===== src/rtl/mips_pkg.sv =====
// Shared types and constants for the MIPS pipeline control blocks.
package mips_pkg;

    typedef enum logic [1:0] {
        RUN    = 2'd0,
        MDWAIT = 2'd1
    } hz_state_t;

    localparam logic [4:0] REG_ZERO    = 5'd0;
    localparam int         STALL_CNT_W = 16;

    function automatic logic [STALL_CNT_W-1:0] sat_inc(
        input logic [STALL_CNT_W-1:0] v
    );
        return (v == '1) ? v : v + STALL_CNT_W'(1);
    endfunction

endpackage


===== src/rtl/hazard_md_timer.sv =====
// Multiply/divide occupancy timer: busy for MD_LATENCY cycles after start.
module hazard_md_timer #(
    parameter int MD_LATENCY = 32,
    parameter int CW         = $clog2(MD_LATENCY + 1)
) (
    input  logic clk,
    input  logic rst,
    input  logic start,
    output logic busy,
    output logic done
);

    logic [CW-1:0] cnt_q, cnt_d;
    logic          active_q, active_d;

    // A start while already active is ignored.
    always_comb begin
        cnt_d    = cnt_q;
        active_d = active_q;
        if (active_q) begin
            if (cnt_q == '0) begin
                active_d = 1'b0;
            end else begin
                cnt_d = cnt_q - CW'(1);
            end
        end else if (start) begin
            active_d = 1'b1;
            cnt_d    = CW'(MD_LATENCY - 1);
        end
    end

    always_ff @(posedge clk) begin
        if (rst) begin
            cnt_q    <= '0;
            active_q <= 1'b0;
        end else begin
            cnt_q    <= cnt_d;
            active_q <= active_d;
        end
    end

    assign busy = active_q;
    assign done = active_q && (cnt_q == '0);

endmodule


===== src/rtl/hazard_ctrl.sv =====
// Hazard controller: load-use stalls, branch flushes, mult/div busy window
// and a saturating bubble counter.
module hazard_ctrl
    import mips_pkg::*;
#(
    parameter int MD_LATENCY = 32,
    parameter int CW         = $clog2(MD_LATENCY + 1)
) (
    input  logic                   clk,
    input  logic                   rst,
    input  logic [4:0]             IfIdRs,
    input  logic [4:0]             IfIdRt,
    input  logic                   IfIdUsesRt,
    input  logic                   IfIdIsMd,
    input  logic                   IdExMemRead,
    input  logic [4:0]             IdExRt,
    input  logic                   BranchTaken,
    input  logic                   MdStart,
    output logic                   PcWrite,
    output logic                   IfIdWrite,
    output logic                   IdExBubble,
    output logic                   IfIdFlush,
    output logic                   MdBusy,
    output logic [1:0]             State,
    output logic [STALL_CNT_W-1:0] StallCnt
);

    hz_state_t               state_q, state_d;
    logic [STALL_CNT_W-1:0]  stall_cnt_q, stall_cnt_d;
    logic                    md_start;
    logic                    md_busy;
    logic                    md_done;
    logic                    load_use;
    logic                    md_hold;
    logic                    stall;

    assign md_start = (state_q == RUN) && MdStart;

    hazard_md_timer #(
        .MD_LATENCY (MD_LATENCY),
        .CW         (CW)
    ) u_md_timer (
        .clk   (clk),
        .rst   (rst),
        .start (md_start),
        .busy  (md_busy),
        .done  (md_done)
    );

    always_ff @(posedge clk) begin
        if (rst) begin
            state_q <= RUN;
        end else begin
            state_q <= state_d;
        end
    end

    always_comb begin
        state_d = state_q;
        case (state_q)
            RUN: begin
                if (MdStart) begin
                    state_d = MDWAIT;
                end
            end
            MDWAIT: begin
                if (md_done) begin
                    state_d = RUN;
                end
            end
            default: state_d = RUN;
        endcase
    end

    always_comb begin
        load_use = IdExMemRead && (IdExRt != REG_ZERO) &&
                   ((IdExRt == IfIdRs) ||
                    (IfIdUsesRt && (IdExRt == IfIdRt)));
        md_hold  = (state_q == MDWAIT) && IfIdIsMd;
        stall    = load_use || md_hold;
    end

    // A stall outranks a taken branch; the branch re-resolves later.
    always_comb begin
        PcWrite    = 1'b1;
        IfIdWrite  = 1'b1;
        IdExBubble = 1'b0;
        IfIdFlush  = 1'b0;
        MdBusy     = md_busy;
        if (rst) begin
            PcWrite    = 1'b0;
            IfIdWrite  = 1'b0;
            IdExBubble = 1'b1;
            IfIdFlush  = 1'b1;
            MdBusy     = 1'b0;
        end else if (stall) begin
            PcWrite    = 1'b0;
            IfIdWrite  = 1'b0;
            IdExBubble = 1'b1;
        end else if (BranchTaken) begin
            IfIdFlush  = 1'b1;
        end
    end

    always_comb begin
        stall_cnt_d = stall_cnt_q;
        if (IdExBubble && !rst) begin
            stall_cnt_d = sat_inc(stall_cnt_q);
        end
    end

    always_ff @(posedge clk) begin
        if (rst) begin
            stall_cnt_q <= '0;
        end else begin
            stall_cnt_q <= stall_cnt_d;
        end
    end

    assign State    = state_q;
    assign StallCnt = stall_cnt_q;

endmodule


===== config.mk =====
export PLATFORM = ihp-sg13g2
export DESIGN_NAME = hazard_ctrl
export DESIGN_NICKNAME = d
export VERILOG_FILES = /design/src/rtl/mips_pkg.sv /design/src/rtl/hazard_md_timer.sv /design/src/rtl/hazard_ctrl.sv
export SDC_FILE = /design/constraint.sdc
export NUM_CORES = 1
export LEC_CHECK = 0
export ABC_CLOCK_PERIOD_IN_PS = 3490
export BUFFER_PORTS_ARGS = -buffer_cell sg13g2_buf_4
export CORE_ASPECT_RATIO = 1.1
export CORE_MARGIN = 20
export CORE_UTILIZATION = 57
export CTS_BUF_LIST = sg13g2_buf_16
export DETAILED_ROUTE_END_ITERATION = 12
export PLACE_DENSITY = 0.86
export SYNTH_ARGS = -nofsm -noshare
export SYNTH_HDL_FRONTEND = slang
export SYNTH_SLANG_ARGS = --single-unit

===== constraint.sdc =====
create_clock -name clk -period 3.49 [get_ports clk]
set_input_delay 0.5235 -clock clk [delete_from_list [all_inputs] [get_ports clk]]
set_output_delay 0.5235 -clock clk [all_outputs]
set_load 0.05 [all_outputs]

==> results of run 1 <==
## layer usage
metal | routed length (um) | global-route usage, %
Metal2 | 3590 | 21.4
Metal3 | 1920 | 8.43
Metal4 | 200 | 0
Metal5 | 0 | 0
## cells in the mapped netlist
cell / n
a21o_1: 11
a21oi_1: 12
a21oi_2: 3
a221oi_1: 1
a22oi_1: 1
and2_1: 6
and2_2: 1
and3_1: 2
and4_1: 4
and4_2: 1
buf_1: 5
buf_2: 1
buf_4: 2
buf_8: 1
dfrbpq_1: 24
inv_1: 14
mux2_1: 6
nand2_1: 5
nand2b_1: 1
nand3_1: 13
nand3b_1: 1
nand4_1: 5
nor2_1: 15
nor2b_1: 8
nor3_1: 3
nor3_2: 1
nor4_1: 3
nor4_2: 1
o21ai_1: 5
or2_1: 2
or4_1: 1
tiehi: 1
tielo: 1
xnor2_1: 2
xor2_1: 9
## layout make-up
cell class	instances	area, um^2
Tie cell	25	181
Clock buffer	5	227
Multi-Input combinational cell	123	1340
Sequential cell	24	1180
Timing Repair Buffer	51	682
Inverter	14	76.2
Fill cell	162	760
## registers in the layout, indices dropped and copies added, names as in the netlist
signal / count
StallCnt: 16
State: 1
u_md_timer.busy: 1
u_md_timer.cnt_q: 6
## per-stage QoR
stage / power [mW] / hold WS [ns]
2_1_floorplan: 0.445 / 0.271
3_3_place_gp: 0.471 / 0.285
3_5_place_dp: 0.474 / 0.302
4_1_cts: 0.763 / 0.323
5_1_grt: 0.785 / 0.343
6_report: 0.760 / 0.325
## layout by cell type (no fill, tap or decap), types with 2 or more instances in the layout
cell type  netlist  layout
or2_1            2       2
buf_4            2      43
a21oi_2          3       3
buf_1            5       8
o21ai_1          5       5
xor2_1           9       9
nor4_1           3       3
dfrbpq_1        24      24
inv_1           14      14
xnor2_1          2       2
nor3_1           3       3
and3_1           2       2
and4_1           4       4
a21oi_1         12      12
buf_16           0       5
nand4_1          5       5
mux2_1           6       6
a21o_1          11      11
nor2b_1          8       8
nor2_1          15      15
nand2_1          5       5
tiehi            1      24
nand3_1         13      13
and2_1           6       6
## worst max-delay path, cell delays in order
cell and delay, ns:
buf_4 0.07, xor2_1 0.11, nor4_2 0.14, a22oi_1 0.12, o21ai_1 0.23, inv_1 0.08, a21o_1 0.13, buf_4 0.11
## worst max-delay path by stage
stage / startpoint / to / slack [ns] / cells after the start
floorplan: IdExRt[4] / PcWrite / 1.12 / 9
global placement: IdExRt[4] / IfIdFlush / 1.51 / 8
detailed placement: IdExRt[4] / IfIdFlush / 1.48 / 8
CTS: IdExRt[4] / IfIdFlush / 1.47 / 8
global route: IdExRt[4] / IfIdFlush / 1.36 / 8
finish: IdExRt[4] / IfIdFlush / 1.45 / 8
## power breakdown
| group | total, mW | switching [mW] | internal (mW) |
|---|---|---|---|
| combinational | 0.0796 | 0.0436 | 0.0360 |
| sequential | 0.395 | 0.00785 | 0.387 |
| clock | 0.286 | 0.0773 | 0.208 |
| total | 0.760 | 0.129 | 0.631 |
## logic make-up after synthesis
| logic type | count (synthesis) |
|---|---|
| xor+xnor | 11 |
| simple gates | 73 |
| other cells | 2 |
| buf+inv | 23 |
| mux | 6 |
| flops | 24 |
| compound gates | 33 |
==> impl_results.md, run 1 <==
- Status: finished, final reports clean
- Period utilization: 58.3%
- Largest family of logic cells by synthesized area: simple AND/OR/NAND/NOR gates
- Tightest Pin Transition: 0.224 ns
- Final Instance Area: 0.00368 mm^2
- Share of layout cells above drive strength 1: 22.7%
- Yosys Warn Count: 1
- Post-synthesis sequential area ratio: 43.5%
- Dpl ws: 1.48 ns
- Synth top area cells: dfrbpq_1 43%, a21o_1 5.2%, xor2_1 4.8%
- # port buffers: 43
- Sum Neg Setup Slack: 0 ns
- Max-cap violations: 0
- Multiplexer share of the synthesized area: 4.03%
- FF+latch count, synth: 24
- Startpoint class of the critical path: input port
- CP Capture Type: output pin
- Fin nets: 266
- Worst r2r dst: StallCnt[3]
- Setup bufs post-CTS: 0
- Gates resized, CTS repair: 0
- Sink Count: 24
- DP Area: 0.00345 mm^2
- Hold Path End: u_md_timer.cnt_q[5]
- # IOs: 45
- Pleak: 80.1 nW
- Min Tclk post-route: 2.04 ns
- Total CTS buffers: 5
- Via count: 1444
- DRT Pass-1 Iters: 4
- Initial Util: 60.9%
- Max-fanout violation count: 0
- Initial antenna violation count: 0
- RePlAce Congestion: 0.472
- Critical setup path kind: input port to output pin
- Horiz. Die Dim: 106 um
- Final hold vios: 0
- Mapped cell area: 0.00270 mm^2
- Slew Viols, Final: 0
- Reg2Reg Depth: 7
- Post-DRT Antenna Nets: 0
- Vias in the first global route: 1353
- Clock Pin Slew Worst Setup and Hold Paths: 0.02 ns
- Compound-Gate Fraction of Synth Area: 13.4%
- Placed cells: 237
- Flop-to-flop setup slack: 2.08 ns
- Required time of the worst setup path: 2.97 ns
- Total Routing Usage GR: 7.03%
- Largest fanout on the critical path: 5
- Power Dens Cells: 206 mW/mm^2
- Achievable Freq: 491 MHz
- Drt drc: 0
- Initial DRC Count: 78
- Largest net degree at the start of global routing: 9
- Core area: 0.00444 mm^2
- Post-DP HPWL: 4.52 mm
- Setup-failing EPs final: 0
- TAP cells: 0
- Die Y: 112 um
- Simple-gate area share of the yosys netlist: 26.2%
- Area Overhead vs Synth: 36.2%
- CP arrival: 1.51 ns
- FP Rows: 18
- Fin util: 82.9%
- Hold Crit Class: flop to flop
- Die area: 0.0119 mm^2
- Yosys top cell area share: 43.5%
- ANT cells: 0
- Clock Latency Late Sink: 0.13 ns
- Unrepaired setup endpoints after global routing: false
- WL per Instance: 23.6 um
- RR Startpoint: StallCnt[9]
- Hold path start: u_md_timer.cnt_q[5]
- Fraction of synthesized cell area in xor and xnor cells: 5.91%
- Final Skew: 0.00135 ns
- CTS tree: done
- H-tree depth: 2
- CTS Buffer Depth: 2
- Drt total wl: 5.71 mm
- Slew headroom: 91.1%
- Non-filler cells, final: 242
- Syn_area_per_cell: 15.7 um^2
- Maximum vdd drop: 1930 uV
- Via density: 5.97
- Clock root buffer: buf_16
- Gr ovfl total: 0
- Fin worst setup slack: 1.45 ns
- Post-Syn Instances: 172
- # hold bufs at CTS: 0
- Cell taking the most area after synthesis: dfrbpq_1
- First-pass GRT wire length: 8.94 mm
- Netlist cell types: 35
- Hold Crit Depth: 2
Power figures use the tool's default switching activity.
==> inputs of run 2 (changes only) <==
--- a/config.mk
+++ b/config.mk
@@ -5,14 +5,15 @@
 export SDC_FILE = /design/constraint.sdc
 export NUM_CORES = 1
 export LEC_CHECK = 0
-export ABC_CLOCK_PERIOD_IN_PS = 3490
+export ABC_AREA = 1
+export ABC_CLOCK_PERIOD_IN_PS = 1600
 export BUFFER_PORTS_ARGS = -buffer_cell sg13g2_buf_4
 export CORE_ASPECT_RATIO = 1.1
 export CORE_MARGIN = 20
-export CORE_UTILIZATION = 57
+export CORE_UTILIZATION = 48
 export CTS_BUF_LIST = sg13g2_buf_16
 export DETAILED_ROUTE_END_ITERATION = 12
-export PLACE_DENSITY = 0.86
+export PLACE_DENSITY = 0.77
 export SYNTH_ARGS = -nofsm -noshare
 export SYNTH_HDL_FRONTEND = slang
 export SYNTH_SLANG_ARGS = --single-unit
==> constraint.sdc (replaced) <==
create_clock -name clk -period 1.6 [get_ports clk]
set_input_delay 0.24 -clock clk [delete_from_list [all_inputs] [get_ports clk]]
set_output_delay 0.24 -clock clk [all_outputs]
set_load 0.05 [all_outputs]
==> run 2 against run 1 <==
Setup slack got worse by 1.4 ns. Via count up 1.2%. Global-route usage fell by 0.85 points. Die area grew 13%. Synthesized area increased by 2.3%. Register-to-register slack got worse by 2.0 ns. Clock-buffer cell count unchanged. Combinational power rose to 3.6 times the previous value. Critical endpoint is now StallCnt[2]. Highest routed layer unchanged.
==> impl_results.md, run 2 <==
- Status: finished, final reports clean
- Synth top area cells: dfrbpq_1 42%, nor2_1 7.3%, nand3_1 7.2%
- Crit path from: StallCnt[1]
- Total CTS buffers: 5 (unchanged)
- Via count: 1462 (+1.2%)
- Final Skew: 0.000879 ns (-0.000468 ns)
- Most frequent cells after synthesis: 28 x nor2_1, 24 x dfrbpq_1, 24 x nand2_1
- Hold Crit Class: input port to flop
- Via density: 5.08 (-15%)
- Power Total: 1.83 mW (+140%)
- Drt drc: 0 (unchanged)
- Tightest Pin Transition: 0.192 ns (-0.0316 ns)
- Drt total wl: 5.68 mm (-0.47%)
- CTS tree: done
- Fillers: 274 (+69%)
- Horiz. Die Dim: 112 um (+6.4%)
- Achievable Freq: 655 MHz
- Post-DRT Antenna Nets: 0 (unchanged)
- Netlist cell types: 25 (-29%)
- Slew headroom: 92.3% (+1.3 points)
- Setup-failing EPs final: 0 (unchanged)
- Max FFs per register: 16 (unchanged)
- Critical setup path kind: flop to flop
- # IOs: 45 (unchanged)
- Register Area: 0.00118 mm^2 (+0.62%)
- Post-Syn Instances: 197 (+15%)
- Yosys top cell area share: 42.5% (-1.0 points)
- CP arrival: 1.54 ns (+0.03 ns)
- DP Area: 0.00357 mm^2 (+3.4%)
- Die Y: 120 um (+6.6%)
- RR Startpoint: StallCnt[1]
- Core area: 0.00544 mm^2 (+23%)
- # hold bufs at CTS: 0 (unchanged)
- Clock Pin Slew Worst Setup and Hold Paths: 0.02 ns (about the same)
- WL per Instance: 19.7 um (-16%)
- Unrepaired setup endpoints after global routing: true
- Share of layout cells above drive strength 1: 24.0% (+1.2 points)
- Largest fanout on the critical path: 7 (+2)
- Vias in the first global route: 1497 (+11%)
- FF+latch count, synth: 24 (unchanged)
- Worst r2r dst: StallCnt[2]
- Clock root buffer: buf_16
- Commonest non-fill, non-tap cell in the layout: buf_4
- Most frequent cells in the layout: 44 x buf_4, 26 x nor2_1, 24 x tiehi, 23 x nand2_1
- Syn_area_per_cell: 14.0 um^2 (-11%)
- Required time of the worst setup path: 1.61 ns (-1.36 ns)
- CTS Buffer Depth: 2 (unchanged)
- Yosys Warn Count: 1 (unchanged)
- # port buffers: 43 (unchanged)
- Post-synth top flop: dfrbpq_1
- Initial DRC Count: 80 (+2.6%)
- CP Capture Type: flop
- DRT Pass-1 Iters: 4 (unchanged)
- Maximum vdd drop: 5600 uV (+190%)
- Max-cap violations: 0 (unchanged)
- Flop-to-flop setup slack: 0.07 ns (-2.01 ns)
- Clock Latency Late Sink: 0.13 ns (about the same)
- Post-DP HPWL: 4.55 mm (+0.57%)
- H-tree depth: 2 (unchanged)
- Min Tclk post-route: 1.53 ns
- FP Rows: 20 (+2)
- Fin nets: 309 (+16%)
- Die area: 0.0134 mm^2 (+13%)
- Sum Neg Setup Slack: 0 ns (unchanged)
- Gr ovfl total: 0 (unchanged)
- Power Dens Cells: 468 mW/mm^2 (+130%)
- CP Capture Point: StallCnt[2]
- Max-fanout violation count: 0 (unchanged)
- Reg2Reg Depth: 11 (+4)
- Initial Util: 50.8% (-10 points)
- Largest net degree at the start of global routing: 9 (unchanged)
- Area Overhead vs Synth: 41.6%
- RePlAce Congestion: 0.486 (+3.1%)
- ANT cells: 0 (unchanged)
- Startpoint class of the critical path: flop
- Total Routing Usage GR: 6.18% (-0.85 points)
- Initial antenna violation count: 0 (unchanged)
- Cell taking the most area after synthesis: dfrbpq_1
- Count leader, synth: nor2_1
- Post-synthesis sequential area ratio: 42.5% (-1.0 points)
- TAP cells: 0 (unchanged)
- Period utilization: 95.4%
- Sink Count: 24 (unchanged)
- Slew Viols, Final: 0 (unchanged)
- Fin worst setup slack: 0.0729 ns (-1.38 ns)
- Area occupied by multi-input gates: 0.00137 mm^2 (+2.4%)
- Mapped cell area: 0.00277 mm^2 (+2.3%)
- Final hold vios: 0 (unchanged)
- First-pass GRT wire length: 9.21 mm (+3.1%)
- Pleak: 120 nW (+50%)
- Dpl ws: 0.0572 ns (-1.42 ns)
- Final Instance Area: 0.00392 mm^2 (+6.4%)
-- run 2: where the power goes --
part / switching, mW / internal, mW
sequential: 0.0255 / 0.876
combinational: 0.168 / 0.119
clock: 0.183 / 0.460
total: 0.376 / 1.46
-- run 2: area by class of cell --
class,count,share of cell area [%]
Multi-Input combinational cell,144,35.0
Timing Repair Buffer,67,21.0
Clock inverter,3,0.417
Tie cell,25,4.63
Sequential cell,24,30.2
Inverter,20,2.92
Clock buffer,5,5.79
-- run 2: how the worst min path moves through the flow --
| stage | startpoint | endpoint | slack, ns | cells after the start |
|---|---|---|---|---|
| 2_1_floorplan | u_md_timer.cnt_q[5] | u_md_timer.cnt_q[5] | 0.26 | 2 |
| 3_3_place_gp | u_md_timer.cnt_q[5] | u_md_timer.cnt_q[5] | 0.28 | 2 |
| 3_5_place_dp | u_md_timer.cnt_q[5] | u_md_timer.cnt_q[5] | 0.29 | 2 |
| 4_1_cts | rst | u_md_timer.cnt_q[0] | 0.27 | 2 |
| 5_1_grt | rst | u_md_timer.cnt_q[0] | 0.28 | 2 |
| 6_report | rst | u_md_timer.cnt_q[0] | 0.27 | 2 |
-- run 2: timing repair --
item / CTS / global route
setup endpoints to repair: 0 / 14
gates resized for setup: 0 / 9
setup buffers: 0 / 9
endpoints found under the hold margin: 0 / 0
-- run 2: critical path: stages (launching register included) --
cell and delay, ns:
dfrbpq_2 0.20, nand2_2 0.07, nor3_2 0.10, nand4_1 0.16, nor3_2 0.11, nand4_1 0.17, nor3_2 0.16, nand3_1 0.13
buf_2 0.14, nand3_1 0.05, nand2_1 0.06, nor2_1 0.06
-- run 2: per-layer routing --
layer   track usage [%]  vias to the layer above  wire length [um]
Metal1                -                      815                 -
Metal5                0                        -                 0
Metal2             17.6                      635              3540
Metal4                0                        0                34
Metal3             8.39                       12              2110
-- run 2: cells by family after synthesis --
group                  count (synthesis)  synth area share (%)
AO/OA/AOI/OAI                         23                  7.87
XOR/XNOR                              17                  8.92
buffers and inverters                 27                  8.00
flip-flops                            24                  42.5
other                                  2                 0.525
AND/OR/NAND/NOR                      104                  32.2
-- run 2: per-stage QoR --
stage / util, % / hold WS, ns / instances
floorplan: - / 0.259 / 220
global placement: 65.6 / 0.280 / 271
detailed placement: 65.6 / 0.291 / 271
CTS: 70.1 / 0.267 / 279
global route: 72.0 / 0.277 / 288
finish: 72.0 / 0.269 / 288
==> inputs of run 3 (changes only) <==
--- a/config.mk
+++ b/config.mk
@@ -5,8 +5,7 @@
 export SDC_FILE = /design/constraint.sdc
 export NUM_CORES = 1
 export LEC_CHECK = 0
-export ABC_AREA = 1
-export ABC_CLOCK_PERIOD_IN_PS = 1600
+export ABC_AREA = 0
 export BUFFER_PORTS_ARGS = -buffer_cell sg13g2_buf_4
 export CORE_ASPECT_RATIO = 1.1
 export CORE_MARGIN = 20
==> run 3 against run 2 <==
Final cell count decreased by 16%. Critical path depth decreased by 3. Setup slack improved by 0.072 ns. Non-clock buffer count decreased by 15. Fmax increased by 5.0%. Die area decreased by 1.5%. Core utilization decreased by 3.2 points. Via count decreased by 6.0%. Sequential share of layout area increased by 1.6 points. Register-to-register slack improved by 0.14 ns. Critical path type is now input port to output pin.
==> impl_results.md, run 3 (synthesized netlist as in run 1, its figures left out) <==
- Vias in the first global route: 1277 (-15%)
- # hold bufs at CTS: 0 (unchanged)
- Sw power: 0.285 mW (-24%)
- DRT Pass-1 Iters: 4 (unchanged)
- Critical setup path kind: input port to output pin
- Initial antenna violation count: 0 (unchanged)
- CTS tree: done
- FP Rows: 20 (unchanged)
- Worst hold slack: 0.309 ns (+0.0401 ns)
- Clock Pin Slew Worst Setup and Hold Paths: 0.02 ns (about the same)
- CP arrival: 1.22 ns (-0.32 ns)
- Achievable Freq: 687 MHz (+5.0%)
- Power Dens Cells: 450 mW/mm^2 (-3.7%)
- Power Total: 1.66 mW (-9.2%)
- Gates resized, CTS repair: 0 (unchanged)
- Sw frac: 17.1% (-3.4 points)
- Final Skew: 0.00173 ns (+0.000851 ns)
- Fin nets: 267 (-14%)
- RR Startpoint: StallCnt[1]
- Commonest non-fill, non-tap cell in the layout: buf_4
- Most frequent cell on the critical path: buf_4
- WL per Instance: 22.4 um (+14%)
- Startpoint class of the critical path: input port
- # port buffers: 43 (unchanged)
- Reg2Reg Depth: 7 (-4)
- Min Tclk post-route: 1.46 ns (-0.0721 ns)
- Total Routing Usage GR: 5.90% (-0.28 points)
- Initial Util: 50.3% (-0.50 points)
- Hold Crit Class: flop to flop
- Largest delay share family, worst path: compound AO/OA/AOI/OAI gates
- Core area: 0.00537 mm^2 (-1.3%)
- Post-DRT Antenna Nets: 0 (unchanged)
- Required time of the worst setup path: 1.36 ns (-0.25 ns)
- Flop-to-flop setup slack: 0.21 ns (+0.14 ns)
- Drt drc: 0 (unchanged)
- P_int: 1.38 mW (-5.3%)
- Largest stage delay, worst path: 0.24 ns (+0.04 ns)
- Sum Neg Setup Slack: 0 ns (unchanged)
- ANT cells: 0 (unchanged)
- CP Capture Type: output pin
- Via count: 1375 (-6.0%)
- Slew Viols, Final: 0 (unchanged)
- Critical path, cell by cell: buf_4 > xor2_1 > nor4_2 > a22oi_1 > o21ai_1 > or2_2 > inv_2 > buf_4
- First-pass GRT wire length: 8.42 mm (-8.5%)
- Gate power share: 10.3% (-5.3 points)
- Clock Latency Late Sink: 0.13 ns (about the same)
- Critical path's slowest cell: o21ai_1
- Die area: 0.0132 mm^2 (-1.5%)
- Pleak: 131 nW (+9.1%)
- Slew headroom: 90.7% (-1.6 points)
- Sink Count: 24 (unchanged)
- Buf+Inv Stages, Crit Path: 3 (+2)
- Max-cap violations: 0 (unchanged)
- Hold Crit Depth: 2 (unchanged)
- Area occupied by multi-input gates: 0.00134 mm^2 (-2.2%)
- RePlAce Congestion: 0.492 (+1.1%)
- Hold Path End: u_md_timer.cnt_q[2]
- Setup bufs post-CTS: 0 (unchanged)
- Hold path start: u_md_timer.cnt_q[2]
- Gr ovfl total: 0 (unchanged)
- Largest fanout on the critical path: 5 (-2)
- Period utilization: 90.9% (-4.5 points)
- H-tree depth: 2 (unchanged)
- # IOs: 45 (unchanged)
- Total CTS buffers: 5 (unchanged)
- Fillers: 260 (-5.1%)
- Share of layout cells above drive strength 1: 23.9% (-0.090 points)
- Max-fanout violation count: 0 (unchanged)
- Setup-failing EPs final: 0 (unchanged)
- Max FFs per register: 16 (unchanged)
- Via density: 5.66 (+11%)
- TAP cells: 0 (unchanged)
- Register Area: 0.00118 mm^2 (-0.61%)
- Largest net degree at the start of global routing: 9 (unchanged)
- Post-DP HPWL: 4.43 mm (-2.6%)
- Drt total wl: 5.44 mm (-4.2%)
- CTS Buffer Depth: 2 (unchanged)
- Status: finished, final reports clean
- Final hold vios: 0 (unchanged)
- Initial DRC Count: 79 (-1.3%)
- Sequential power share: 51.8% (+2.6 points)
- Die Y: 119 um (-0.77%)
- Tightest Pin Transition: 0.233 ns (+0.0407 ns)
- Maximum vdd drop: 5750 uV (+2.7%)
- Worst r2r dst: StallCnt[13]
- Clock root buffer: buf_16
- Clock power frac: 38.0% (+2.9 points)
- Most frequent cells in the layout: 43 x buf_4, 24 x dfrbpq_1, 24 x tiehi, 15 x nor2_1
- Area Overhead vs Synth: 36.6%
- Horiz. Die Dim: 112 um (-0.74%)
- Unrepaired setup endpoints after global routing: false
## run 3: cell count changes in the layout (fill, tap and decap cells not counted), moves of 6 or more
cell,delta
xnor2_1,-10
nand3_1,-9
nand2_2,-6
nand2_1,-18
mux2_1,+6
inv_1,-9
a21o_1,+10
nor2_1,-11
buf_1,-13
## run 3: per-stage QoR
| stage | util, % | setup slack, ns | cells | instance area, um^2 |
|---|---|---|---|---|
| 2_1_floorplan | - | 0.0267 | 195 | 2880 |
| 3_3_place_gp | 64.6 | 0.163 | 238 | 3470 |
| 3_5_place_dp | 64.6 | 0.0658 | 238 | 3470 |
| 4_1_cts | 68.8 | 0.130 | 243 | 3690 |
| 5_1_grt | 68.8 | 0.0243 | 243 | 3690 |
| 6_report | 68.8 | 0.145 | 243 | 3690 |
## run 3: worst max path at each step
stage / start / endpoint / slack, ns / depth (start not counted)
6_report: IdExRt[4] / IfIdWrite / 0.14 / 8
5_1_grt: IdExRt[4] / IfIdFlush / 0.02 / 8
4_1_cts: IdExRt[4] / IfIdFlush / 0.13 / 8
3_5_place_dp: IdExRt[4] / StallCnt[6] / 0.07 / 8
3_3_place_gp: IdExRt[4] / StallCnt[6] / 0.16 / 8
2_1_floorplan: IdExRt[4] / PcWrite / 0.03 / 9
## run 3: power groups by stage
stage / logic [mW] / clock network [mW] / registers (mW)
after floorplan: 0.103 / 0 / 0.869
after global placement: 0.164 / 0 / 0.864
after detailed placement: 0.169 / 0 / 0.866
after CTS: 0.170 / 0.642 / 0.861
after global routing: 0.186 / 0.662 / 0.863
final: 0.171 / 0.631 / 0.861
## run 3: layout make-up
type	instances	area share, %
Multi-Input combinational cell	123	36.3
Sequential cell	24	31.8
Timing Repair Buffer	52	18.7
Clock buffer	5	6.14
Tie cell	25	4.91
Inverter	14	2.11
## run 3: worst register-to-register path: cells and delay by family (launching register included)
| family | cells | stage delay [ns] |
|---|---|---|
| compound gates | 2 | 0.24 |
| buf+inv | 1 | 0.20 |
| flops | 1 | 0.24 |
| simple gates | 4 | 0.59 |
## run 3: routing by layer
| metal | wire [um] | up-vias | track usage (%) |
|---|---|---|---|
| Metal5 | 0 | - | 0 |
| Metal4 | 282 | 0 | 0 |
| Metal3 | 1770 | 50 | 6.43 |
| Metal2 | 3390 | 592 | 18.9 |
| Metal1 | - | 733 | - |
